<file path="src/rtl/stall_ctrl_pkg.sv">
// Shared types and constants for the pipeline hazard controller.
package stall_ctrl_pkg;

    localparam int unsigned MULT_CYCLES_DEF = 5;
    localparam int unsigned DIV_CYCLES_DEF  = 10;
    localparam int unsigned WAIT_MAX_DEF    = 255;
    localparam int unsigned WAIT_CNT_W      = 8;

    typedef enum logic [0:0] {
        MemIdle = 1'b0,
        MemWait = 1'b1
    } mem_state_e;

    // A source operand depends on dst only if it is actually read and dst is not $zero.
    function automatic logic reg_match(input logic [4:0] src, input logic [4:0] dst,
                                       input logic rd_en);
        return rd_en && (src == dst) && (dst != 5'd0);
    endfunction

endpackage

</file>
<file path="src/rtl/stall_ctrl_if.sv">
// Hazard-controller bus: pipeline-stage hazard information in, stall/clear controls out.
interface stall_ctrl_if;

    logic [4:0] RsD;
    logic [4:0] RtD;
    logic       UseRsD;
    logic       UseRtD;
    logic       BranchD;
    logic       MduUseD;
    logic       RegWriteE;
    logic       MemtoRegE;
    logic [4:0] RegAddrE;
    logic       MemtoRegM;
    logic [4:0] RegAddrM;
    logic       MduStartE;
    logic       MduDivE;
    logic       DmReqM;
    logic       DmReadyM;

    logic       StallF;
    logic       StallD;
    logic       StallE;
    logic       StallM;
    logic       StallW;
    logic       ClrE;
    logic       ClrW;
    logic       MduBusy;
    logic       MemTimeout;

    modport master (
        output RsD, RtD, UseRsD, UseRtD, BranchD, MduUseD, RegWriteE, MemtoRegE, RegAddrE,
               MemtoRegM, RegAddrM, MduStartE, MduDivE, DmReqM, DmReadyM,
        input  StallF, StallD, StallE, StallM, StallW, ClrE, ClrW, MduBusy, MemTimeout
    );

    modport slave (
        input  RsD, RtD, UseRsD, UseRtD, BranchD, MduUseD, RegWriteE, MemtoRegE, RegAddrE,
               MemtoRegM, RegAddrM, MduStartE, MduDivE, DmReqM, DmReadyM,
        output StallF, StallD, StallE, StallM, StallW, ClrE, ClrW, MduBusy, MemTimeout
    );

endinterface

</file>
<file path="src/rtl/stall_ctrl_mdu_busy_counter.sv">
// Multiply/divide busy counter: loads the op latency on an accepted start, counts down to idle.
module stall_ctrl_mdu_busy_counter
    import stall_ctrl_pkg::*;
#(
    parameter int unsigned MULT_CYCLES = MULT_CYCLES_DEF,
    parameter int unsigned DIV_CYCLES  = DIV_CYCLES_DEF
) (
    input  logic clk,
    input  logic reset,
    input  logic start,
    input  logic div,
    output logic busy
);

    localparam int unsigned MaxCycles = (MULT_CYCLES > DIV_CYCLES) ? MULT_CYCLES : DIV_CYCLES;
    localparam int unsigned CntW      = $clog2(MaxCycles + 1);

    logic [CntW-1:0] cnt_q, cnt_d;

    // A start while already counting is ignored; the D-stage stall should prevent it.
    always_comb begin
        cnt_d = cnt_q;
        if (cnt_q != '0) begin
            cnt_d = cnt_q - CntW'(1);
        end else if (start) begin
            cnt_d = div ? CntW'(DIV_CYCLES) : CntW'(MULT_CYCLES);
        end
    end

    always_ff @(posedge clk) begin
        if (reset) begin
            cnt_q <= '0;
        end else begin
            cnt_q <= cnt_d;
        end
    end

    assign busy = (cnt_q != '0);

endmodule

</file>
<file path="src/rtl/stall_ctrl.sv">
// Central hazard controller for the 5-stage pipeline: load-use, branch-operand, MDU and
// data-memory-wait stalls. Optional STALL_STATS_EN adds StallCnt/MemWaitCnt counters.
module stall_ctrl
    import stall_ctrl_pkg::*;
#(
    parameter int unsigned MULT_CYCLES = MULT_CYCLES_DEF,
    parameter int unsigned DIV_CYCLES  = DIV_CYCLES_DEF,
    parameter int unsigned WAIT_MAX    = WAIT_MAX_DEF
) (
    input  logic        clk,
    input  logic        reset,
`ifdef STALL_STATS_EN
    output logic [31:0] StallCnt,
    output logic [31:0] MemWaitCnt,
`endif
    stall_ctrl_if.slave bus
);

    localparam logic [WAIT_CNT_W-1:0] WaitMax = WAIT_CNT_W'(WAIT_MAX);

    logic match_e, match_m;
    logic lw_stall, br_stall, mdu_stall, mem_stall, hz_stall;
    logic mdu_busy;
    logic stall_f, stall_d, stall_e, stall_m, stall_w, clr_e, clr_w;

    mem_state_e            state_q, state_d;
    logic [WAIT_CNT_W-1:0] wait_q, wait_d;
    logic                  timeout_q, timeout_d;

    assign match_e = reg_match(bus.RsD, bus.RegAddrE, bus.UseRsD) |
                     reg_match(bus.RtD, bus.RegAddrE, bus.UseRtD);
    assign match_m = reg_match(bus.RsD, bus.RegAddrM, bus.UseRsD) |
                     reg_match(bus.RtD, bus.RegAddrM, bus.UseRtD);

    assign lw_stall  = bus.MemtoRegE & bus.RegWriteE & match_e;
    assign br_stall  = bus.BranchD & ((bus.RegWriteE & match_e) | (bus.MemtoRegM & match_m));
    assign mdu_stall = bus.MduUseD & (mdu_busy | bus.MduStartE);
    assign mem_stall = bus.DmReqM & ~bus.DmReadyM;
    assign hz_stall  = lw_stall | br_stall | mdu_stall;

    // A memory wait freezes everything up to MEM and bubbles WB; other hazards wait behind it.
    always_comb begin
        stall_f = 1'b0;
        stall_d = 1'b0;
        stall_e = 1'b0;
        stall_m = 1'b0;
        stall_w = 1'b0;
        clr_e   = 1'b0;
        clr_w   = 1'b0;
        if (!reset) begin
            if (mem_stall) begin
                stall_f = 1'b1;
                stall_d = 1'b1;
                stall_e = 1'b1;
                stall_m = 1'b1;
                clr_w   = 1'b1;
            end else if (hz_stall) begin
                stall_f = 1'b1;
                stall_d = 1'b1;
                clr_e   = 1'b1;
            end
        end
    end

    stall_ctrl_mdu_busy_counter #(
        .MULT_CYCLES (MULT_CYCLES),
        .DIV_CYCLES  (DIV_CYCLES)
    ) u_mdu_cnt (
        .clk   (clk),
        .reset (reset),
        .start (bus.MduStartE & ~stall_e),
        .div   (bus.MduDivE),
        .busy  (mdu_busy)
    );

    always_comb begin
        state_d   = state_q;
        wait_d    = wait_q;
        timeout_d = timeout_q;
        unique case (state_q)
            MemIdle: begin
                if (mem_stall) begin
                    state_d = MemWait;
                    wait_d  = '0;
                end
            end
            MemWait: begin
                if (bus.DmReadyM || !bus.DmReqM) begin
                    state_d = MemIdle;
                end else if (wait_q != WaitMax) begin
                    wait_d = wait_q + WAIT_CNT_W'(1);
                end
            end
            default: state_d = MemIdle;
        endcase
        if (wait_d == WaitMax) begin
            timeout_d = 1'b1;
        end
    end

    always_ff @(posedge clk) begin
        if (reset) begin
            state_q   <= MemIdle;
            wait_q    <= '0;
            timeout_q <= 1'b0;
        end else begin
            state_q   <= state_d;
            wait_q    <= wait_d;
            timeout_q <= timeout_d;
        end
    end

`ifdef STALL_STATS_EN
    logic [31:0] stall_cnt_q, mem_wait_cnt_q;

    always_ff @(posedge clk) begin
        if (reset) begin
            stall_cnt_q    <= '0;
            mem_wait_cnt_q <= '0;
        end else begin
            if (stall_d) begin
                stall_cnt_q <= stall_cnt_q + 32'd1;
            end
            if (mem_stall) begin
                mem_wait_cnt_q <= mem_wait_cnt_q + 32'd1;
            end
        end
    end

    assign StallCnt   = stall_cnt_q;
    assign MemWaitCnt = mem_wait_cnt_q;
`endif

    assign bus.StallF     = stall_f;
    assign bus.StallD     = stall_d;
    assign bus.StallE     = stall_e;
    assign bus.StallM     = stall_m;
    assign bus.StallW     = stall_w;
    assign bus.ClrE       = clr_e;
    assign bus.ClrW       = clr_w;
    assign bus.MduBusy    = mdu_busy & ~reset;
    assign bus.MemTimeout = timeout_q;

endmodule

</file>
<file path="src/flat_wrapper.sv">
// flat-port wrapper written by rule: the top's interface ports become plain ports
module stall_ctrl_flat import stall_ctrl_pkg::*;
#(
    parameter int unsigned MULT_CYCLES = MULT_CYCLES_DEF,
    parameter int unsigned DIV_CYCLES  = DIV_CYCLES_DEF,
    parameter int unsigned WAIT_MAX    = WAIT_MAX_DEF
)
  (clk, reset, bus_RsD, bus_RtD, bus_UseRsD, bus_UseRtD, bus_BranchD, bus_MduUseD, bus_RegWriteE, bus_MemtoRegE, bus_RegAddrE, bus_MemtoRegM, bus_RegAddrM, bus_MduStartE, bus_MduDivE, bus_DmReqM, bus_DmReadyM, bus_StallF, bus_StallD, bus_StallE, bus_StallM, bus_StallW, bus_ClrE, bus_ClrW, bus_MduBusy, bus_MemTimeout);
  stall_ctrl_if bus_i ();
  input  logic clk;
  input  logic reset;
  input wire logic [$bits(bus_i.RsD)-1:0] bus_RsD;
  input wire logic [$bits(bus_i.RtD)-1:0] bus_RtD;
  input wire logic [$bits(bus_i.UseRsD)-1:0] bus_UseRsD;
  input wire logic [$bits(bus_i.UseRtD)-1:0] bus_UseRtD;
  input wire logic [$bits(bus_i.BranchD)-1:0] bus_BranchD;
  input wire logic [$bits(bus_i.MduUseD)-1:0] bus_MduUseD;
  input wire logic [$bits(bus_i.RegWriteE)-1:0] bus_RegWriteE;
  input wire logic [$bits(bus_i.MemtoRegE)-1:0] bus_MemtoRegE;
  input wire logic [$bits(bus_i.RegAddrE)-1:0] bus_RegAddrE;
  input wire logic [$bits(bus_i.MemtoRegM)-1:0] bus_MemtoRegM;
  input wire logic [$bits(bus_i.RegAddrM)-1:0] bus_RegAddrM;
  input wire logic [$bits(bus_i.MduStartE)-1:0] bus_MduStartE;
  input wire logic [$bits(bus_i.MduDivE)-1:0] bus_MduDivE;
  input wire logic [$bits(bus_i.DmReqM)-1:0] bus_DmReqM;
  input wire logic [$bits(bus_i.DmReadyM)-1:0] bus_DmReadyM;
  output wire logic [$bits(bus_i.StallF)-1:0] bus_StallF;
  output wire logic [$bits(bus_i.StallD)-1:0] bus_StallD;
  output wire logic [$bits(bus_i.StallE)-1:0] bus_StallE;
  output wire logic [$bits(bus_i.StallM)-1:0] bus_StallM;
  output wire logic [$bits(bus_i.StallW)-1:0] bus_StallW;
  output wire logic [$bits(bus_i.ClrE)-1:0] bus_ClrE;
  output wire logic [$bits(bus_i.ClrW)-1:0] bus_ClrW;
  output wire logic [$bits(bus_i.MduBusy)-1:0] bus_MduBusy;
  output wire logic [$bits(bus_i.MemTimeout)-1:0] bus_MemTimeout;
  assign bus_i.RsD = bus_RsD;
  assign bus_i.RtD = bus_RtD;
  assign bus_i.UseRsD = bus_UseRsD;
  assign bus_i.UseRtD = bus_UseRtD;
  assign bus_i.BranchD = bus_BranchD;
  assign bus_i.MduUseD = bus_MduUseD;
  assign bus_i.RegWriteE = bus_RegWriteE;
  assign bus_i.MemtoRegE = bus_MemtoRegE;
  assign bus_i.RegAddrE = bus_RegAddrE;
  assign bus_i.MemtoRegM = bus_MemtoRegM;
  assign bus_i.RegAddrM = bus_RegAddrM;
  assign bus_i.MduStartE = bus_MduStartE;
  assign bus_i.MduDivE = bus_MduDivE;
  assign bus_i.DmReqM = bus_DmReqM;
  assign bus_i.DmReadyM = bus_DmReadyM;
  assign bus_StallF = bus_i.StallF;
  assign bus_StallD = bus_i.StallD;
  assign bus_StallE = bus_i.StallE;
  assign bus_StallM = bus_i.StallM;
  assign bus_StallW = bus_i.StallW;
  assign bus_ClrE = bus_i.ClrE;
  assign bus_ClrW = bus_i.ClrW;
  assign bus_MduBusy = bus_i.MduBusy;
  assign bus_MemTimeout = bus_i.MemTimeout;
  stall_ctrl #(.MULT_CYCLES(MULT_CYCLES), .DIV_CYCLES(DIV_CYCLES), .WAIT_MAX(WAIT_MAX)) u_core (.clk(clk), .reset(reset), .bus(bus_i));
endmodule
</file>
<file path="config.mk">
export PLATFORM = ihp-sg13g2
export DESIGN_NAME = stall_ctrl_flat
export DESIGN_NICKNAME = d
export VERILOG_FILES = /design/src/rtl/stall_ctrl_pkg.sv /design/src/rtl/stall_ctrl_if.sv /design/src/rtl/stall_ctrl_mdu_busy_counter.sv /design/src/rtl/stall_ctrl.sv /design/src/flat_wrapper.sv
export SDC_FILE = /design/constraint.sdc
export NUM_CORES = 1
export LEC_CHECK = 0
export BUFFER_PORTS_ARGS = -buffer_cell sg13g2_buf_2
export CAP_MARGIN = 30
export CORE_AREA = 24 24 87 90
export DETAILED_ROUTE_END_ITERATION = 16
export DIE_AREA = 0 0 111 114
export GPL_TIMING_DRIVEN = 0
export PLACE_DENSITY = 0.78
export SYNTH_ARGS = -nofsm -noshare
export SYNTH_HDL_FRONTEND = slang
export SYNTH_SLANG_ARGS = --single-unit
export TNS_END_PERCENT = 100
</file>
<file path="constraint.sdc">
create_clock -name clk -period 3.45 [get_ports clk]
set_input_delay 0.1725 -clock clk [delete_from_list [all_inputs] [get_ports clk]]
set_output_delay 0.1725 -clock clk [all_outputs]
set_load 0.02 [all_outputs]
</file>
==> impl_results.md, run 1 <==
* Outcome: completed
* Final min period at 1510 ps
* Post-synthesis sequential area ratio at 35.5%
* Register area at 686 µm²
* Drt wl/cell at 22.4 µm
* Post-route cell area at 2430 µm²
* FF-to-FF Start: u_core.wait_q[0]
* Final period util at 43.7%
* Placed Area at 2400 µm²
* Hold buffers post-CTS at 0
* ANT nets after route at 0
* N_taps at 0
* PwrDens at 152 nW/µm²
* CP Launch Type: flop
* Core area at 3800 µm²
* CP Depth at 8
* Port bufs at 39
* Initial antenna violation count at 0
* Fmax at 663 MHz
* Layout fillers at 198
* 1st-iter DRT viols at 87
* Clock Skews at 7.20 ps
* Grt ovf at 0
* CTS Sinks at 14
* Reg2reg path depth at 7
* WP buf/inv at 3
* Worst Tran Pin Value at 258 ps
* Vias in the first global route at 1118
* Row count at 16
* Yosys cell types at 28
* WS Path Type: reg2out
* Final setup violation count at 0
* GRT Overall Usage at 4.97%
* NumNets Final at 229
* CP cell instances: nor3_1 > nand2b_1 > o21ai_1 > inv_1 > nor3_1 > a21oi_1 > buf_1 > buf_2
* Synth Register Bits at 14
* Clk buf depth at 2
* Worst skew pair latency at 170 ps
* Average instance area after synthesis at 14.2 µm²
* Clock root buffer: buf_2
* Die width at 111 µm
* Num CTS Buffers at 3
* Max incr delay on CP at 230 ps
* Diodes inserted at 0
* Post-synthesis instance area at 1930 µm²
* Ratio of cells with drive above 1 in the final layout at 23.7%
* DR vias/cell at 5.49
* CP most frequent cell: nor3_1
* R2r endpoint: u_core.bus.MemTimeout
* Die H at 114 µm
* Max FO, Critical Path at 5
* PostCTS Resize Cnt at 0
* Htree depth at 1
* Crit path required time at 3280 ps
* Post-DP HPWL at 3.75 mm
* CP arrival at 1340 ps
* IR drop worst, VDD at 1.18 mV
* Footprint of the multi-input gates at 1110 µm²
* Number of hold violations in the final report at 0
* Starting Density at 50.8%
* # IOs at 42
* Postcts setup bufs at 0
* Largest net degree at the start of global routing at 9
* Leakage at 0.0986 µW
* RePlAce Congestion at 0.573
* Reg clk slew, reported paths at 80 ps
* Top Family by Delay on Critical Path: simple AND/OR/NAND/NOR gates
* Min-delay src: reset
* First-pass GRT wire length at 6.92 mm
* Final Slew Violations at 0
* Hold EP: u_core.wait_q[2]
* Post-Synthesis Cells at 136
* DR pass1 iterations at 4
* Routed WL at 4.35 mm
* Via count at 1065
* Max-fanout violation count at 0
* Ys Warns at 1
* Crit. Startpoint: u_core.u_mdu_cnt.cnt_q[0]
* Hold Crit Depth at 2
* Layout area overhead at 25.7%
* CTS tree: built
* CP max-delay cell: dfrbpq_1
* Max-Slew Margin vs Limit at 89.7%
* Worst Hold Class: in2reg
* Die area at 12700 µm²
* DRC violations left at 0
* Reg2Reg Setup Slack at 2120 ps
* Worst Setup End Kind: output pin
* Post-route setup TNS at 0 ps
* Max-Cap Viols at 0
* RSZ-0062 raised after global routing: no
## state kept, by name, indices dropped and copies added, names as in the netlist
| register | cells |
|---|---|
| u_core.bus.MemTimeout | 1 |
| u_core.state_q | 1 |
| u_core.u_mdu_cnt.cnt_q | 4 |
| u_core.wait_q | 8 |
## Yosys cell counts, drive strengths merged
library cell / count / share of area [%]
a21o: 1 / 0.66
a21oi: 14 / 6.6
a221oi: 3 / 2.3
a22oi: 1 / 0.56
and2: 4 / 1.9
and3: 1 / 0.66
and4: 1 / 0.75
buf: 8 / 4.6
dfrbpq: 14 / 35
inv: 6 / 1.7
nand2: 3 / 1.1
nand2b: 4 / 1.9
nand3: 10 / 4.7
nand3b: 1 / 0.66
nand4: 2 / 1.1
nor2: 9 / 3.4
nor2b: 5 / 2.3
nor3: 10 / 4.7
nor4: 7 / 4.5
o21ai: 8 / 3.8
or2: 2 / 0.94
tiehi: 1 / 0.38
tielo: 1 / 0.38
xnor2: 4 / 3.0
xor2: 16 / 12
## worst max-delay path by stage
stage | end | slack, ps
after floorplan | bus_StallF | 2180
after global placement | bus_StallF | 2100
after detailed placement | bus_StallF | 2090
after CTS | bus_StallF | 1920
after global routing | bus_StallF | 1770
final | bus_StallF | 1940
## layout by cell type (no fill, tap or decap), types with 6 or more instances in the layout
master    count
buf_2        42
xor2_1       16
a21oi_1      14
dfrbpq_1     14
tiehi        14
nor3_1       10
nand3_1      10
nor2_1        9
buf_1         8
o21ai_1       8
nor4_1        6
inv_1         6
## stage by stage
step / utilization (%) / instances / power [µW] / hold slack (ps) / worst slack [ps]
finish: 63.9 / 194 / 370 / 159 / 1940
global placement: 62.6 / 188 / 323 / 295 / 2100
floorplan: - / 149 / 292 / 278 / 2180
global route: 63.9 / 194 / 390 / 142 / 1770
CTS: 63.9 / 194 / 372 / 152 / 1920
detailed placement: 63.2 / 191 / 326 / 306 / 2090
## cell type report
class	count	area share (%)
inverter	6	1.34
buffer	8	3.66
sequential	14	28.2
clock buffer	3	1.12
timing repair buffer	42	15.5
multi-input combinational	106	45.7
tie	15	4.48
## power by group
group	internal (µW)	switching, µW
Sequential	231	6.48
Clock	17.5	30.5
Combinational	39.7	44.6
## metal layers
layer / GRT usage, % / routed length, µm / vias to the layer above
Metal5: 0 / 2 / -
Metal3: 7.53 / 1880 / 22
Metal4: 0 / 110 / 2
Metal2: 13.1 / 2350 / 456
Metal1: - / - / 585
## cells by family (layout without fill, tap and decap cells)
logic type / after synthesis / in the layout / synth area share, %
buf+inv: 14 / 59 / 6.29
compound gates: 27 / 27 / 13.8
flops: 14 / 14 / 35.5
xor+xnor: 20 / 20 / 15.0
other cells: 2 / 15 / 0.751
simple gates: 59 / 59 / 28.6
No activity file was read; power rests on OpenSTA's default activity.
==> run 2: changes to the inputs <==
CORE_AREA = unset   (was 24 24 87 90)
CORE_MARGIN = 24   (was unset)
CORE_UTILIZATION = 46   (was unset)
DIE_AREA = unset   (was 0 0 111 114)
PLACE_DENSITY = 0.77   (was 0.78)
clock period = 1.26 ns   (was 3.45 ns; I/O delays follow)
==> impl_results.md, run 2 (synthesized netlist as in run 1, its figures left out) <==
* Outcome: completed
* Layout fillers at 220 (+11%)
* FF-to-FF Start: u_core.wait_q[2]
* Post-DP HPWL at 4.02 mm (+7.1%)
* Htree depth at 1 (unchanged)
* Worst Hold Class: in2reg
* Max-Cap Viols at 0 (unchanged)
* Final Slew Violations at 0 (unchanged)
* Worst Tran Pin Value at 206 ps (-52.3 ps)
* Reg2Reg Setup Slack at 90 ps (-2030 ps)
* Hold Crit Depth at 2 (unchanged)
* Die H at 113 µm (-1.0%)
* Hold WS at 46.8 ps (-113 ps)
* Fmax at 854 MHz
* WS Path Type: reg2out
* CTS tree: built
* Min-delay src: reset
* Largest register FFs at 8 (unchanged)
* Metal4 wirelength from detailed routing at 246 µm (+120%)
* Metal3 wire len at 2.13 mm (+13%)
* Final worst setup slack at 88.5 ps (-1850 ps)
* Leakage at 0.0960 µW (-2.6%)
* Most frequent cells in the layout: buf_2, buf_1, xor2_1, tiehi, a21oi_1
* Grt ovf at 0 (unchanged)
* Die area at 12700 µm² (+0.58%)
* CP arrival at 1110 ps (-230 ps)
* Final setup violation count at 0 (unchanged)
* Die width at 113 µm (+1.6%)
* GRT Overall Usage at 5.47% (+0.50 points)
* Number of hold violations in the final report at 0 (unchanged)
* Max-fanout violation count at 0 (unchanged)
* Drt wl/cell at 24.1 µm (+7.3%)
* Starting Density at 49.3% (-1.5 points)
* R2r endpoint: u_core.wait_q[3]
* DRT Metal2 WL at 2.49 mm (+5.7%)
* Max-Slew Margin vs Limit at 91.8% (+2.1 points)
* Largest regs: u_core.wait_q (8), u_core.u_mdu_cnt.cnt_q (4)
* Top reg by flops: u_core.wait_q
* Port bufs at 39 (unchanged)
* Post-route cell area at 2530 µm² (+4.1%)
* Final period util at 93.0%
* Worst skew pair latency at 180 ps (about the same)
* Vias in the first global route at 1198 (+7.2%)
* Largest net degree at the start of global routing at 9 (unchanged)
* Most common cell after layout, fill and taps aside: buf_2
* Reg clk slew, reported paths at 80 ps (about the same)
* Hold EP: u_core.wait_q[2]
* Row count at 16 (unchanged)
* Core area at 3920 µm² (+3.1%)
* Ratio of cells with drive above 1 in the final layout at 27.7% (+4.0 points)
* IR drop worst, VDD at 3.95 mV (+240%)
* 1st-iter DRT viols at 70 (-20%)
* Post-Layout Cell Count at 202 (+4.1%)
* Clock root buffer: buf_2
* Overall power at 1060 µW (+190%)
* Placed insts at 191 (unchanged)
* RePlAce Congestion at 0.587 (+2.5%)
* Final min period at 1170 ps
* Hold buffers post-CTS at 0 (unchanged)
* NumNets Final at 237 (+3.5%)
* Initial antenna violation count at 0 (unchanged)
* Num CTS Buffers at 3 (unchanged)
* Worst Setup End Kind: output pin
* Diodes inserted at 0 (unchanged)
* Pre-CTS WS at 4.88 ps (-2080 ps)
* DR vias/cell at 5.86 (+6.8%)
* # IOs at 42 (unchanged)
* Max FO, Critical Path at 2 (-3)
* Via count at 1184 (+11%)
* PwrDens at 421 nW/µm² (+180%)
* CTS Sinks at 14 (unchanged)
* Reg2reg path depth at 6 (-1)
* N_taps at 0 (unchanged)
* Crit path required time at 1200 ps (-2080 ps)
* Routed WL at 4.86 mm (+12%)
* Clk buf depth at 2 (unchanged)
* Placed Area at 2400 µm² (unchanged)
* Clock Skews at 7.10 ps (-0.0945 ps)
* DR pass1 iterations at 4 (unchanged)
* First-pass GRT wire length at 7.55 mm (+9.0%)
* ANT nets after route at 0 (unchanged)
* Layout area overhead at 30.9%
* CP Launch Type: flop
* DRC violations left at 0 (unchanged)
[run 2: cell types whose count changed in the layout (fill, tap and decap cells not counted), sizes merged]
cell	change
buf	+8
[run 2: what timing repair did]
| item | in CTS | in global routing |
|---|---|---|
| hold endpoints to repair | 0 | 0 |
| setup endpoints to repair | 4 | 6 |
| gates resized for setup | 1 | 9 |
| setup buffers | 4 | 4 |
| pin swaps | 1 | 2 |
[run 2: worst max-delay path by stage]
stage                                         start               endpoint  slack [ps]  depth (start not counted)
after CTS                 u_core.u_mdu_cnt.cnt_q[1]             bus_StallF          10                          8
final                     u_core.u_mdu_cnt.cnt_q[2]             bus_StallF          90                          8
after global placement             u_core.wait_q[0]  u_core.bus.MemTimeout         -10                          7
after detailed placement           u_core.wait_q[0]  u_core.bus.MemTimeout           5                          7
after floorplan           u_core.u_mdu_cnt.cnt_q[0]             bus_StallF         130                          7
after global routing      u_core.u_mdu_cnt.cnt_q[2]             bus_StallF          -6                          8
[run 2: worst max-delay path, stage by stage, from the launching register on]
cell	delay (ps)
dfrbpq_2	210
nor3_2	110
nand2b_1	100
o21ai_1	110
inv_1	50
nor3_2	100
a21oi_2	80
buf_1	80
buf_2	90
[run 2: report_power, final]
part / internal (µW) / switching, µW / total (µW)
logic: 130 / 147 / 276
registers: 637 / 15.6 / 653
clock network: 48.0 / 86.8 / 135
total: 815 / 249 / 1060
[run 2: through the flow]
stage / TNS, ps / util, %
finish: 0 / 64.5
global route: -6.23 / 64.5
global placement: -14.9 / 60.7
floorplan: 0 / -
detailed placement: 0 / 61.3
CTS: 0 / 62.9
[run 2: cell type report]
cell class	instances	area [µm²]	area share (%)
timing repair buffer	50	434	17.1
tie	15	109	4.30
inverter	6	32.7	1.29
multi-input combinational	106	1140	45.1
buffer	8	88.9	3.52
clock buffer	3	27.2	1.08
sequential	14	697	27.5
[run 2: layer usage]
metal / vias up / share of wire (%) / global-route usage, %
Metal1: 603 / - / -
Metal2: 522 / 51 / 14.0
Metal3: 59 / 44 / 8.51
Metal4: 0 / 5.1 / 0
Metal5: - / 0 / 0
==> run 3: changes to the inputs <==
ABC_AREA = 1   (was unset)
CORE_ASPECT_RATIO = 1.2   (was unset)
CORE_UTILIZATION = 29   (was 46)
PLACE_DENSITY = unset   (was 0.77)
==> impl_results.md, run 3 <==
* Synth cell count leaders: nand2_1, inv_1, nor2_1
* Min-delay src: bus_MduDivE
* Post-Layout Cell Count at 246 (+22%)
* Hold WS at 79.2 ps (+32.4 ps)
* First-pass GRT wire length at 7.19 mm (-4.8%)
* Clock root buffer: buf_4
* Placed Area at 2570 µm² (+6.9%)
* Num CTS Buffers at 3 (unchanged)
* NumNets Final at 281 (+19%)
* Average instance area after synthesis at 12.2 µm² (-14%)
* Post-synthesis instance area at 2110 µm² (+9.0%)
* IR drop worst, VDD at 4.72 mV (+19%)
* Hold buffers post-CTS at 0 (unchanged)
* Diodes inserted at 0 (unchanged)
* Yosys cell types at 24 (-14%)
* Cell with the most instances after synthesis: nand2_1
* Worst Hold Class: in2reg
* Post-route setup TNS at 0 ps (unchanged)
* CTS Sinks at 14 (unchanged)
* GRT Overall Usage at 3.70% (-1.8 points)
* Post-Synthesis Cells at 172 (+26%)
* Largest register FFs at 8 (unchanged)
* Post-DP HPWL at 4.01 mm (-0.15%)
* Die area at 17800 µm² (+40%)
* Ys Warns at 1 (unchanged)
* Row count at 24 (+8)
* Die H at 141 µm (+25%)
* Worst Tran Pin Value at 208 ps (+2.53 ps)
* DR vias/cell at 5.00 (-15%)
* FF-to-FF Start: u_core.wait_q[0]
* Clk buf depth at 2 (unchanged)
* Leading area contributor after synthesis: dfrbpq_1
* N_taps at 0 (unchanged)
* Outcome: completed
* Port bufs at 39 (unchanged)
* Reg2Reg Setup Slack at 60 ps (-30 ps)
* Largest regs: u_core.wait_q (8), u_core.u_mdu_cnt.cnt_q (4)
* CP arrival at 1150 ps (+40 ps)
* Share of the synthesized area in the top cell type at 32.6% (-2.9 points)
* Overall power at 1220 µW (+15%)
* Clock Skews at 2.89 ps (-4.21 ps)
* Reg clk slew, reported paths at 50 ps (-30 ps)
* Htree depth at 1 (unchanged)
* DRC violations left at 0 (unchanged)
* Most common cell after layout, fill and taps aside: buf_2
* Via count at 1229 (+3.8%)
* Worst Setup End Kind: output pin
* WS Path Type: reg2out
* Max-fanout violation count at 0 (unchanged)
* Ratio of cells with drive above 1 in the final layout at 32.1% (+4.4 points)
* Hold EP: u_core.u_mdu_cnt.cnt_q[1]
* Leakage at 0.269 µW (+180%)
* Worst skew pair latency at 180 ps (about the same)
* CP Launch Type: flop
* Core area at 7050 µm² (+80%)
* Placed insts at 226 (+18%)
* Post-route cell area at 2810 µm² (+11%)
* Hold Crit Depth at 3 (+1)
* RSZ-0062 raised after global routing: yes
* R2r endpoint: u_core.bus.MemTimeout
* Final setup violation count at 0 (unchanged)
* Prevailing post-synth register cell: dfrbpq_1
* Most frequent cells in the layout: buf_2, nand2_1, buf_1, inv_1, nand2_2
* Number of hold violations in the final report at 0 (unchanged)
* Post-synthesis sequential area ratio at 32.6% (-2.9 points)
* PwrDens at 435 nW/µm² (+3.3%)
* Final Slew Violations at 0 (unchanged)
* Max-Slew Margin vs Limit at 91.7% (-0.10 points)
* Die width at 126 µm (+12%)
* Drt wl/cell at 19.9 µm (-17%)
* # IOs at 42 (unchanged)
* Reg2reg path depth at 12 (+6)
* Top reg by flops: u_core.wait_q
* ANT nets after route at 0 (unchanged)
* Max FO, Critical Path at 3 (+1)
* Final period util at 96.6% (+3.6 points)
* Routed WL at 4.91 mm (+0.88%)
* Crit path required time at 1200 ps (about the same)
* Initial antenna violation count at 0 (unchanged)
* Fmax at 821 MHz (-3.8%)
* Cells taking the most area after synthesis: dfrbpq_1, nand2_1, nor2_1, xnor2_1, xor2_1
* RePlAce Congestion at 0.523 (-11%)
* Starting Density at 29.9% (-19 points)
* Vias in the first global route at 1166 (-2.7%)
* Largest net degree at the start of global routing at 9 (unchanged)
* Final min period at 1220 ps (+45.8 ps)
* DR pass1 iterations at 4 (unchanged)
* CTS tree: built
* 1st-iter DRT viols at 121 (+73%)
* Synth Register Bits at 14 (unchanged)
* Layout area overhead at 33.6%
* Grt ovf at 0 (unchanged)
* Max-Cap Viols at 0 (unchanged)
run 3: changes by cell type in the layout (fill, tap and decap cells not counted), moves of 4 or more:
cell	before	now
inv_1	6	17
nor2_1	9	15
nand3_1	10	5
buf_1	16	21
and2_1	4	0
xor2_1	16	9
nor3_1	8	4
nand2_1	3	28
nor2_2	0	6
xnor2_1	4	9
nand2_2	0	16
run 3: report_power, final:
part	total, µW	switching (µW)	internal (µW)
Clock	180	91.6	88.0
Combinational	366	199	166
Sequential	678	14.3	664
run 3: logic make-up after synthesis:
kind of cell / synth area share [%]
other: 0.689
and+or+nand+nor: 37.3
buffers and inverters: 7.06
AOI/OAI and AO/OA: 9.99
xor gates and xnor gates: 12.4
DFF: 32.6
run 3: routing by layer:
layer | wire length (µm) | track usage (%) | up-vias
Metal5 | 0 | 0 | -
Metal4 | 126 | 0 | 0
Metal3 | 1840 | 4.98 | 16
Metal2 | 2940 | 10.5 | 523
Metal1 | - | - | 690
run 3: worst max-delay path, stage by stage (launching register included):
cell,delay (ps)
dfrbpq_2,190
nor2_2,70
nand2_2,70
nor2_2,80
inv_2,40
o21ai_1,110
nand3_1,120
nand2_2,50
nand2b_1,70
buf_2,90
buf_8,80
run 3: layout make-up:
type                       count  area [µm²]
buffer                         6        45.4
clock buffer                   3        43.5
inverter                      19         107
sequential                    14         693
multi-input combinational    131        1300
fill                         497        4240
tie                           15         109
timing repair buffer          58         517
run 3: through the flow:
| stage | util (%) | worst slack, ps |
|---|---|---|
| 5_1_grt | 39.9 | -78.5 |
| 3_3_place_gp | 36.2 | -223 |
| 3_5_place_dp | 36.4 | -220 |
| 6_report | 39.9 | 42.7 |
| 4_1_cts | 38.0 | 8.10 |
| 2_1_floorplan | - | 32.9 |
run 3: how the worst max path moves through the flow:
| stage | from | to | cells past startpoint |
|---|---|---|---|
| finish | u_core.u_mdu_cnt.cnt_q[1] | bus_StallF | 10 |
| global route | u_core.u_mdu_cnt.cnt_q[1] | bus_StallF | 10 |
| CTS | u_core.u_mdu_cnt.cnt_q[0] | bus_StallF | 10 |
| detailed placement | u_core.wait_q[0] | u_core.bus.MemTimeout | 10 |
| global placement | u_core.wait_q[0] | u_core.bus.MemTimeout | 10 |
| floorplan | u_core.wait_q[0] | u_core.bus.MemTimeout | 10 |
run 3: timing repair:
| item | 4_1_cts | 5_1_grt |
|---|---|---|
| setup endpoints to repair | 10 | 3 |
| resized for setup | 9 | 10 |
| setup buffers | 5 | 12 |
| pin swaps | 5 | 12 |
| endpoints found under the hold margin | 0 | 0 |
